<file path="src/rtl/fifo_umbral.sv">
// Synchronous FIFO with registered status flags and programmable almost-full /
// almost-empty thresholds. Define FIFO_ERROR_STICKY_EN to make `error` sticky until reset.
module fifo_umbral #(
    parameter int DATA_WIDTH = 6,
    parameter int ADDR_WIDTH = 3,
    parameter int U_WIDTH    = 4
) (
    input  logic                  clk,
    input  logic                  reset,
    input  logic                  wr_enable,
    input  logic [DATA_WIDTH-1:0] data_in,
    input  logic                  rd_enable,
    output logic [DATA_WIDTH-1:0] data_out,
    output logic                  valid_out,
    input  logic [U_WIDTH-1:0]    umbral_alto,
    input  logic [U_WIDTH-1:0]    umbral_bajo,
    output logic [U_WIDTH-1:0]    fifo_count,
    output logic                  empty,
    output logic                  full,
    output logic                  almost_full,
    output logic                  almost_empty,
    output logic                  error
);

    localparam int                 DEPTH   = 2 ** ADDR_WIDTH;
    localparam logic [U_WIDTH-1:0] DEPTH_U = U_WIDTH'(DEPTH);

    logic [DATA_WIDTH-1:0] mem_r [DEPTH];
    logic [ADDR_WIDTH-1:0] wr_ptr_r;
    logic [ADDR_WIDTH-1:0] rd_ptr_r;
    logic [U_WIDTH-1:0]    count_r;
    logic [DATA_WIDTH-1:0] data_out_r;
    logic                  valid_out_r;
    logic                  empty_r;
    logic                  full_r;
    logic                  almost_full_r;
    logic                  almost_empty_r;
    logic                  error_r;

    logic                  wr_acc_s;
    logic                  rd_acc_s;
    logic                  overflow_s;
    logic                  underflow_s;
    logic [U_WIDTH-1:0]    count_next_s;

    // Access acceptance, fault detection and next occupancy.
    always_comb begin
        wr_acc_s     = wr_enable && (!full_r || rd_enable);
        rd_acc_s     = rd_enable && !empty_r;
        overflow_s   = wr_enable && full_r && !rd_enable;
        underflow_s  = rd_enable && empty_r;
        count_next_s = count_r;
        case ({wr_acc_s, rd_acc_s})
            2'b10:   count_next_s = count_r + U_WIDTH'(1);
            2'b01:   count_next_s = count_r - U_WIDTH'(1);
            default: count_next_s = count_r;
        endcase
    end

    // Storage array; contents are don't-care after reset so it carries no reset.
    always_ff @(posedge clk) begin
        if (wr_acc_s) begin
            mem_r[wr_ptr_r] <= data_in;
        end
    end

    // Pointers, occupancy and read data path.
    always_ff @(posedge clk or negedge reset) begin
        if (!reset) begin
            wr_ptr_r    <= '0;
            rd_ptr_r    <= '0;
            count_r     <= '0;
            data_out_r  <= '0;
            valid_out_r <= 1'b0;
        end else begin
            count_r     <= count_next_s;
            valid_out_r <= rd_acc_s;
            if (wr_acc_s) begin
                wr_ptr_r <= wr_ptr_r + ADDR_WIDTH'(1);
            end
            if (rd_acc_s) begin
                data_out_r <= mem_r[rd_ptr_r];
                rd_ptr_r   <= rd_ptr_r + ADDR_WIDTH'(1);
            end
        end
    end

    // Status flags evaluated on next occupancy against the thresholds at this edge.
    always_ff @(posedge clk or negedge reset) begin
        if (!reset) begin
            empty_r        <= 1'b1;
            full_r         <= 1'b0;
            almost_full_r  <= 1'b0;
            almost_empty_r <= 1'b1;
        end else begin
            empty_r        <= (count_next_s == U_WIDTH'(0));
            full_r         <= (count_next_s == DEPTH_U);
            almost_full_r  <= (count_next_s >= umbral_alto);
            almost_empty_r <= (count_next_s <= umbral_bajo);
        end
    end

    // Error flag: sticky until reset, or a one-cycle pulse per offending access.
    always_ff @(posedge clk or negedge reset) begin
        if (!reset) begin
            error_r <= 1'b0;
        end else begin
`ifdef FIFO_ERROR_STICKY_EN
            error_r <= error_r || overflow_s || underflow_s;
`else
            error_r <= overflow_s || underflow_s;
`endif
        end
    end

    assign data_out     = data_out_r;
    assign valid_out    = valid_out_r;
    assign fifo_count   = count_r;
    assign empty        = empty_r;
    assign full         = full_r;
    assign almost_full  = almost_full_r;
    assign almost_empty = almost_empty_r;
    assign error        = error_r;

endmodule

</file>
<file path="config.mk">
export PLATFORM = asap7
export DESIGN_NAME = fifo_umbral
export DESIGN_NICKNAME = d
export VERILOG_FILES = /design/src/rtl/fifo_umbral.sv
export SDC_FILE = /design/constraint.sdc
export NUM_CORES = 1
export LEC_CHECK = 0
export BUFFER_PORTS_ARGS = -buffer_cell BUFx2_ASAP7_75t_R
export CORE_ASPECT_RATIO = 0.8
export CORE_UTILIZATION = 65
export CORNER = WC
export DETAILED_ROUTE_END_ITERATION = 8
export GPL_ROUTABILITY_DRIVEN = 0
export GPL_TIMING_DRIVEN = 0
export PLACE_DENSITY_LB_ADDON = 0.15
export SLEW_MARGIN = 20
export SYNTH_ARGS = -nofsm -noshare
export SYNTH_HDL_FRONTEND = slang
export SYNTH_SLANG_ARGS = --single-unit
</file>
<file path="constraint.sdc">
# times in ps, capacitances in fF
create_clock -name clk -period 1440 [get_ports clk]
set_input_delay 288 -clock clk [delete_from_list [all_inputs] [get_ports clk]]
set_output_delay 288 -clock clk [all_outputs]
set_load 10 [all_outputs]
</file>
Yosys cells after proc, flatten, opt, wreduce, memory -nomap -nowiden
Memories as Yosys holds them, arrays and structs flattened. A register that Yosys moved wholly into a read port is not among the register bits.
Index checks and enable logic that the tools add are counted.

word-level totals
  memories kept = 1
  register bits = 16
  memory bits (writable) = 48
  output and inout bits = 16
  input bits = 18
  word-level logic and storage cells = 34

operators by class
  reductions and logical operators = 12
  eq/ne operators = 3
  multiplexer cells = 3
  add/subtract/negate cells = 4
  $lt $le $gt $ge = 2

memory list
  memory  words  bits a word  read ports  clocked after memory_dff  wr ports  line  source
  mem_r   8      6            1           1                         1         28    logic [DATA_WIDTH-1:0] mem_r [DEPTH];

operator list
  operator             count
  $pmux 4 s2           1
  $add 3x1->3 const B  2
  $logic_and 1x1->1    5
  $add 4x1->4 const B  1
  $eq 4x4->1 const B   1
  $ge 4x4->1           1
  $le 4x4->1           1
  $logic_not 1->1      4
  $logic_not 4->1      1
  $sub 4x1->4 const B  1
  $eq 2x1->1 const B   1
  $eq 2x2->1 const B   1
  $logic_or 1x1->1     2
  $mux 1               2

Longest topological paths before layout
Gate-level depths: netlist of the first run.

  depth after elaboration = 6
  depth in mapped cells = 11
  depth with buffers taken out = 9

Worst setup path after synthesis of the first run
Ideal clock, no wire load.

  path kind = input -> register
  start point = input port rd_enable
  end point = register almost_empty_r, in the netlist almost_empty
  slack = 633.4 ps
  setup time = 34.7 ps
  stages on the path = 11
  buffers on the path = 2
  arrival = 771.8 ps
  data required time = 1,405.3 ps
  cell sequence = BUFx6f -> NAND2x1 -> BUFx2 -> OR2x2 -> FAx1 -> INVx1 -> AND2x2 -> AO32x1 -> OA31x2 -> OA31x2 -> MAJx2

between the ends
  cells in the longest elaborated chain, start to end = 5
  elaborated cells between the ends (all ways) = 7
  those cells by class = 1 x order compare; 2 x eq/ne; 1 x mux; 3 x reduce/logical

RTL lines
  element                                          line  source
  from (decl)                                      12    input logic rd_enable,
  $logic_or 1x1->1                                 48    wr_acc_s = wr_enable && (!full_r || rd_enable);
  $logic_and 1x1->1                                48
  $eq 2x1->1 / $eq 2x2->1 (equally long branches)  53    case ({wr_acc_s, rd_acc_s})
  $pmux 4 s2 (*)                                   53
  $le 4x4->1 (*)                                   99    almost_empty_r <= (count_next_s <= umbral_bajo);
  to (signal assigned)                             99
  to (decl)                                        37    logic almost_empty_r;

Mark *: on every way between the ends. The rest lies on a longest branch, timed or not.
A chain may end at the register's enable or synchronous reset.

Final worst setup path of the first run
Same ends and word-level chain as after synthesis.

==> results of run 1 <==
==> worst reg2reg max path, stage delays in order, from the launching register on <==
cell and delay (ps):
DFFASRHQNx1 114, BUFx12f 43, NAND2x1 31, BUFx2 57, OR2x2 45, FAx1 125, INVx1 50, AND2x2 38
AO32x1 43, OA31x2 44, OA31x2 40, MAJx2 35
==> cells by family after synthesis <==
kind of cell	share of synthesized area (%)
and+or+nand+nor	25.1
buffers and inverters	9.48
AOI/OAI and AO/OA	19.9
adders and majority gates	0.874
xor gates and xnor gates	2.73
DFF	41.9
other	0.0820
==> Yosys cell counts (2+ instances only) <==
| master | instances |
|---|---|
| OA211x2 | 25 |
| AND3x1 | 13 |
| XOR2x2 | 2 |
| INVx4 | 2 |
| AND2x2 | 8 |
| AND4x2 | 2 |
| OR4x1 | 9 |
| INVx2 | 3 |
| BUFx3 | 10 |
| MAJx2 | 2 |
| XNOR2x2 | 6 |
| OR3x1 | 21 |
| BUFx6f | 2 |
| NOR2x1 | 34 |
| INVx1 | 54 |
| OA31x2 | 4 |
| NAND2x1 | 48 |
| OAI21x1 | 2 |
| AO31x2 | 2 |
| OA21x2 | 21 |
| AO21x1 | 39 |
| AO32x1 | 2 |
| BUFx2 | 10 |
| OR5x1 | 2 |
| DFFHQNx1 | 48 |
| AND4x1 | 4 |
| AND5x1 | 2 |
| DFFASRHQNx1 | 22 |
==> metrics by stage <==
| step | cells | utilization (%) | instance area (sq um) | setup WS (ps) |
|---|---|---|---|---|
| after floorplan | 431 | - | 54.3 | 633 |
| after global placement | 521 | 73.7 | 58.3 | 591 |
| after detailed placement | 521 | 73.7 | 58.3 | 582 |
| after CTS | 537 | 75.7 | 59.9 | 690 |
| after global routing | 537 | 75.7 | 59.9 | 678 |
| final | 537 | 75.7 | 59.9 | 690 |
==> per-layer routing <==
layer / wire length (um) / vias up / GRT usage [%]
M7: 0 / - / 0
M6: 0 / 0 / 0
M5: 25 / 0 / 2.74
M4: 130 / 29 / 4.10
M3: 446 / 232 / 18.3
M2: 377 / 1973 / 24.3
M1: - / 1467 / -
==> layout make-up <==
cell class | instances | area share [%]
Buffer | 23 | 3.61
Timing Repair Buffer | 32 | 3.90
Clock inverter | 4 | 0.560
Tap cell | 58 | 2.83
Sequential cell | 70 | 37.3
Inverter | 60 | 4.85
Clock buffer | 12 | 2.02
Tie cell | 22 | 1.61
Multi-Input combinational cell | 256 | 43.3
==> state kept, by name, summed over array words and instances, names as in the netlist <==
name	cells
mem_r	48
data_out	6
fifo_count	4
rd_ptr_r	3
wr_ptr_r	3
almost_empty	1
almost_full	1
empty	1
error	1
full	1
valid_out	1
==> path summary, 6_finish.rpt <==
path                             start            to  slack, ps  cells after the start
setup reg to reg                 empty  almost_empty        754                     11
max in group asynchronous        reset         empty       1154                      1
setup / recovery             rd_enable  almost_empty        690                     11
hold reg to reg            mem_r[7][2]   mem_r[7][2]         98                      2
hold / removal             mem_r[7][2]   mem_r[7][2]         98                      2
min in group asynchronous        reset   data_out[0]        200                      1
==> power breakdown <==
| part | internal (mW) | total [mW] | switching [mW] |
|---|---|---|---|
| combinational | 0.0723 | 0.151 | 0.0787 |
| sequential | 0.0846 | 0.102 | 0.0174 |
| clock | 0.0120 | 0.0283 | 0.0163 |
| total | 0.169 | 0.282 | 0.112 |
==> impl_metrics.ini, run 1 <==
[outcome]
status = complete, no violations

[synth]
synth_warnings = 1
synth-async-reset-ratio_pct = 31.4
ys_ff_latch = 70
synth.top_cell.area_share_pct = 26.2
synthCells = 410
synth_top_cells_by_area = DFFHQNx1 26%, DFFASRHQNx1 16%, NAND2x1 7.9%, AO21x1 6.4%, NOR2x1 5.6%
synth-seq-area-share_pct = 41.9
synth_cell_types = 39
avgSynthCellArea_sq_um = 0.130
syn-cell-area_sq_um = 53.4
synth_flop_cell = DFFHQNx1
synth_top_area_cell = DFFHQNx1

[route]
ant_nets = 0
routed_wl_um = 980
drc = 0
vias_per_cell = 6.89
drt-wirelength-per-cell_um = 1.82
vias = 3701
dr.first_iter.drc_count = 103
dr.pass1.iters = 3

[place]
hpwl_um = 732
port_buffers = 32

[power]
p_leak_nw = 608
power_mw = 0.282
p_per_area_nw_per_um2 = 4710
vdd.ir_drop.worst_mv = 2.04

[sta]
period_needed_ps = 750
skew_ps = 12.4
final.setup.tns_ps = 0
timing.hold.ws_ps = 97.7
rsz0062_at_grt = false
finalSetupViolCount = 0
fmax_mhz = 1330
slew_headroom_pct = 51.0
fin_crit_sh_pct = 52.1
worst_pin_slew_ps = 157
maxSlewViolCount = 0
hold_violations = 0

[cells_and_area]
multiInputGateArea_sq_um = 25.9
layout_commonest_cell = INVx1
layout-drive-gt1-share_pct = 31.7
fillCellCount = 409
regArea_sq_um = 22.3
num_antenna_cells = 0
final_cell_mix = 54 x INVx1, 51 x BUFx2, 48 x NAND2x1, 48 x DFFHQNx1, 39 x AO21x1
area_growth_pct = 12.2
fin_nets = 493

[floorplanning]
fp.dieH_um = 10.1
start_util_pct = 67.5
coreArea_sq_um = 79.1
io_pins = 34
die_x_um = 12.1
num_rows = 29
die-area_sq_um = 123

[worst_setup_path]
crit_type = in -> reg
arrival_ps = 822
max_stage_delay_ps = 125
slowest_stage = FAx1
crit_fanout = 10
cpLargestDelayFamily = adder cells
critPathRequiredTime_ps = 1512
startpoint_type = primary input
endpoint_kind = register
crit_path_frequent_cell = OA31x2
path_buf_inv = 3
worstPathCellList = BUFx6f -> NAND2x1 -> BUFx2 -> OR2x2 -> FAx1 -> INVx1 -> AND2x2 -> AO32x1 -> OA31x2 -> OA31x2 -> MAJx2

[clocking]
cts_tree = done
clkLatencyLatePin_ps = 100
cts_hold_buffers = 0
ctsHtreeMaxLevel = 3
cts_inserted_buffers = 9
cts_resized = 0
cts_max_path_buffers = 2
post-cts-setup-buffer-count = 0
root_buffer = BUFx2
clkTransAtPathRegs_ps = 53
clock-sinks = 70

[grt]
grt_pass1_vias = 3294
track_usage_pct = 10.1
grt_max_degree = 23
global_route.overflow_total = 0
grt_pass1_wl_mm = 1.56

[min_path]
hp-class = reg -> reg

[run]
cap_violations = 0
Power figures use the tool's default switching activity.
==> run 2, diff against run 1 <==
--- a/config.mk
+++ b/config.mk
@@ -7,7 +7,7 @@
 export LEC_CHECK = 0
 export BUFFER_PORTS_ARGS = -buffer_cell BUFx2_ASAP7_75t_R
 export CORE_ASPECT_RATIO = 0.8
-export CORE_UTILIZATION = 65
+export CORE_UTILIZATION = 60
 export CORNER = WC
 export DETAILED_ROUTE_END_ITERATION = 8
 export GPL_ROUTABILITY_DRIVEN = 0
==> constraint.sdc (replaced) <==
# times in ps, capacitances in fF
create_clock -name clk -period 750 [get_ports clk]
set_input_delay 150 -clock clk [delete_from_list [all_inputs] [get_ports clk]]
set_output_delay 150 -clock clk [all_outputs]
set_load 10 [all_outputs]
==> impl_metrics.ini, run 2 (synthesis results as in run 1) <==
[outcome]
status = complete, no violations

[power]
p_per_area_nw_per_um2 = 8980
swShare_pct = 39.8
p_seq_share_pct = 36.4
pwr-share-clk_pct = 9.4
p_switching_mw = 0.214
vdd.ir_drop.worst_mv = 3.55
pwr-share-comb_pct = 54.2
p_int_mw = 0.323
p_leak_nw = 606

[worst_setup_path]
path_buf_inv = 3
endpoint_kind = register
r2r_end = almost_empty
r2r_start = empty
max_stage_delay_ps = 129
critPathRequiredTime_ps = 825
startpoint_type = register
reg2regPathDepth = 11
worstPathCellList = BUFx12f -> NAND2x1 -> BUFx2 -> OR2x2 -> FAx1 -> INVx1 -> AND2x2 -> AO32x1 -> OA31x2 -> OA31x2 -> MAJx2
slowest_stage = FAx1
cpLargestDelayFamily = adder cells
crit_path_frequent_cell = OA31x2
rrSetupSlack_ps = 61
crit_fanout = 10
crit_type = reg -> reg
arrival_ps = 764

[cells_and_area]
largest_reg_flops = 48
stdcell_count = 539
top_register = mem_r
fin_nets = 493
layout-drive-gt1-share_pct = 31.5
num_antenna_cells = 0
layout_commonest_cell = INVx1
design_area_sq_um = 59.8
final_cell_mix = 55 x INVx1, 53 x BUFx2, 48 x NAND2x1, 48 x DFFHQNx1, 39 x AO21x1
area_growth_pct = 12.0

[place]
hpwl_um = 728
dpl_cell_area_sq_um = 58.4
port_buffers = 32
placed_cells = 523

[clocking]
cts_resized = 0
cts_inserted_buffers = 9
cts_tree = done
post-cts-setup-buffer-count = 0
clkLatencyLatePin_ps = 98
ctsHtreeMaxLevel = 3
clkTransAtPathRegs_ps = 61
root_buffer = BUFx2
cts_hold_buffers = 0
clock-sinks = 70
cts_max_path_buffers = 2

[floorplanning]
start_util_pct = 62.9
io_pins = 34
fp.dieH_um = 10.4
num_rows = 30
die-area_sq_um = 131
coreArea_sq_um = 84.9
die_x_um = 12.5

[route]
vias = 3728
ant_nets = 0
drt-wirelength-per-cell_um = 1.80
drc = 0
dr.pass1.iters = 4
dr.first_iter.drc_count = 82
routed_wl_um = 972
vias_per_cell = 6.92

[sta]
slew_headroom_pct = 50.5
fin_crit_sh_pct = 91.8
rsz0062_at_grt = false
skew_ps = 10.1
worst_pin_slew_ps = 159
period_needed_ps = 689
timing.hold.ws_ps = 65.3
finalSetupViolCount = 0
maxSlewViolCount = 0
hold_violations = 0
fmax_mhz = 1450
final.setup.tns_ps = 0

[grt]
global_route.overflow_total = 0
track_usage_pct = 9.20
grt_max_degree = 23
grt_pass1_wl_mm = 1.57
grt_pass1_vias = 3367

[run]
cap_violations = 0

[min_path]
hp-class = in -> async
-- run 2: cell types whose count changed in the layout (fill, tap and decap cells not counted) --
cell    before  now
BUFx10       1    2
INVx5        0    1
BUFx2       51   53
INVx3        3    1
BUFx8        2    0
INVx6        1    0
INVx1       54   55
-- run 2: final cells by class --
cell class / instances / area [sq um]
clock buffers: 13 / 1.21
plain buffers: 23 / 2.16
inverters: 60 / 2.90
flip-flops and latches: 70 / 22.3
clock inverters: 3 / 0.219
fillers: 470 / 25.1
tie cells: 22 / 0.962
well taps: 60 / 1.75
multi-input cells: 256 / 25.9
repair buffers: 32 / 2.33
-- run 2: power groups by stage --
stage / sequential, mW / combinational (mW) / clock [mW]
floorplan: 0.195 / 0.254 / 0
global placement: 0.198 / 0.286 / 0
detailed placement: 0.199 / 0.289 / 0
CTS: 0.195 / 0.290 / 0.0511
global route: 0.198 / 0.303 / 0.0536
finish: 0.195 / 0.291 / 0.0506
-- run 2: worst reg2reg max path, stage by stage (launching register included) --
cell	delay (ps)
DFFASRHQNx1	114
BUFx12f	43
NAND2x1	31
BUFx2	57
OR2x2	45
FAx1	129
INVx1	52
AND2x2	38
AO32x1	43
OA31x2	44
OA31x2	39
MAJx2	33
-- run 2: worst max-delay path by stage --
stage              start  cells after the start  slack [ps]      endpoint
6_report           empty                     11          61  almost_empty
5_1_grt            empty                     11          33  almost_empty
4_1_cts            empty                     11          69  almost_empty
3_5_place_dp   rd_enable                     11          33  almost_empty
3_3_place_gp   rd_enable                     11          37  almost_empty
2_1_floorplan  rd_enable                     11          81  almost_empty
-- run 2: through the flow --
stage	power (mW)	utilization (%)	setup WS (ps)
floorplan	0.449	-	81.4
global placement	0.484	68.8	36.7
detailed placement	0.488	68.8	32.8
CTS	0.537	70.5	68.7
global route	0.555	70.5	33.1
finish	0.537	70.5	61.4
-- run 2: per-layer routing --
metal	wire, um	track usage [%]
M4	138	2.44
M5	26	2.69
M7	0	0
M2	392	24.5
M3	415	15.7
M6	0	0
==> run 3, diff against run 2 <==
--- a/config.mk
+++ b/config.mk
@@ -12,7 +12,7 @@
 export DETAILED_ROUTE_END_ITERATION = 8
 export GPL_ROUTABILITY_DRIVEN = 0
 export GPL_TIMING_DRIVEN = 0
-export PLACE_DENSITY_LB_ADDON = 0.15
+export PLACE_DENSITY_LB_ADDON = 0.08
 export SLEW_MARGIN = 20
 export SYNTH_ARGS = -nofsm -noshare
 export SYNTH_HDL_FRONTEND = slang
==> impl_metrics.ini, run 3 (synthesis results as in run 1) <==
[worst_setup_path]
crit_fanout = 10
endpoint_kind = register
crit_type = reg -> reg
crit_path_frequent_cell = OA31x2
startpoint_type = register
cpLargestDelayFamily = adder cells
critPathRequiredTime_ps = 830
reg2regPathDepth = 11
max_stage_delay_ps = 130
rrSetupSlack_ps = 61
r2r_start = empty
arrival_ps = 769
worstPathCellList = BUFx12f -> NAND2x1 -> BUFx2 -> OR2x2 -> FAx1 -> INVx1 -> AND2x2 -> AO32x1 -> OA31x2 -> OA31x2 -> MAJx2
path_buf_inv = 3
slowest_stage = FAx1
r2r_end = almost_empty

[route]
dr.pass1.iters = 4
ant_nets = 0
drt-wirelength-per-cell_um = 1.80
m3WireLength_um = 415
m2_length_um = 390
vias = 3724
drc = 0
routed_wl_um = 971
dr.first_iter.drc_count = 65
wl_m4_um = 138
vias_per_cell = 6.91

[grt]
grt_pass1_vias = 3206
track_usage_pct = 9.06
global_route.overflow_total = 0
grt_max_degree = 23
grt_pass1_wl_mm = 1.54

[clocking]
cts_inserted_buffers = 9
cts_tree = done
root_buffer = BUFx2
cts_max_path_buffers = 2
clkLatencyLatePin_ps = 98
cts_resized = 0
clkTransAtPathRegs_ps = 59
ctsHtreeMaxLevel = 3
clock-sinks = 70
post-cts-setup-buffer-count = 0
cts_hold_buffers = 0

[floorplanning]
num_rows = 30
fp.dieH_um = 10.4
start_util_pct = 62.9
coreArea_sq_um = 84.9
die_x_um = 12.5
io_pins = 34
die-area_sq_um = 131

[sta]
finalSetupViolCount = 0
setup_slack_ps = 60.9
timing.hold.ws_ps = 63.0
rsz0062_at_grt = false
worst_pin_slew_ps = 160
fmax_mhz = 1450
slew_headroom_pct = 50.1
fin_crit_sh_pct = 91.9
final.setup.tns_ps = 0
period_needed_ps = 689
skew_ps = 11.4
hold_violations = 0
maxSlewViolCount = 0

[cells_and_area]
num_antenna_cells = 0
layout_commonest_cell = INVx1
fin_nets = 493
top_register = mem_r
layout-drive-gt1-share_pct = 31.7
stdcell_count = 539
final_cell_mix = 54 x INVx1, 52 x BUFx2, 48 x NAND2x1, 48 x DFFHQNx1, 39 x AO21x1
area_growth_pct = 13.2
largest_reg_flops = 48
design_area_sq_um = 60.4
final_core_util_pct = 71.2

[run]
cap_violations = 0

[place]
dp_slack_ps = 30.6
dpl_cell_area_sq_um = 58.4
hpwl_um = 725
placed_cells = 523
port_buffers = 32

[power]
p_leak_nw = 620
vdd.ir_drop.worst_mv = 3.64
power_mw = 0.554
p_per_area_nw_per_um2 = 9180

[outcome]
status = complete, no violations

[min_path]
hp-class = in -> async
## run 3: cell types whose count changed in the layout (fill, tap and decap cells not counted)
cell | previous run | this run
INVx5 | 1 | 0
BUFx10 | 2 | 0
INVx6 | 0 | 1
BUFx2 | 53 | 52
BUFx24 | 0 | 2
BUFx4f | 0 | 2
INVx1 | 55 | 54
## run 3: power breakdown
group / switching (mW) / total (mW) / internal (mW)
Clock: 0.0317 / 0.0681 / 0.0363
Combinational: 0.152 / 0.291 / 0.139
Sequential: 0.0326 / 0.195 / 0.162
## run 3: how the worst max path moves through the flow
stage,from,endpoint,slack [ps],cells after the start
6_report,empty,almost_empty,61,11
3_3_place_gp,rd_enable,almost_empty,39,11
2_1_floorplan,rd_enable,almost_empty,81,11
4_1_cts,empty,almost_empty,67,11
3_5_place_dp,rd_enable,almost_empty,31,11
5_1_grt,empty,almost_empty,36,11
## run 3: final cells by class
type / instances / area [sq um]
plain buffers: 23 / 2.16
clock buffers: 14 / 1.84
clock inverters: 2 / 0.190
fillers: 459 / 24.5
inverters: 60 / 2.90
multi-input cells: 256 / 25.9
flip-flops and latches: 70 / 22.3
well taps: 60 / 1.75
tie cells: 22 / 0.962
repair buffers: 32 / 2.33
## run 3: worst reg2reg max path, delay by kind of cell, from the launching register on
| kind | cells | stage delay (ps) |
|---|---|---|
| buf+inv | 3 | 151 |
| simple gates | 3 | 114 |
| fa+ha+maj | 2 | 163 |
| flops | 1 | 115 |
| compound gates | 3 | 127 |
## run 3: metal layers
metal	share of wire [%]	global-route usage [%]	up-vias
M7	0	0	-
M6	0	0	0
M2	40	23.5	1942
M3	43	15.2	281
M1	-	-	1470
M4	14	3.58	31
M5	2.8	2.40	0
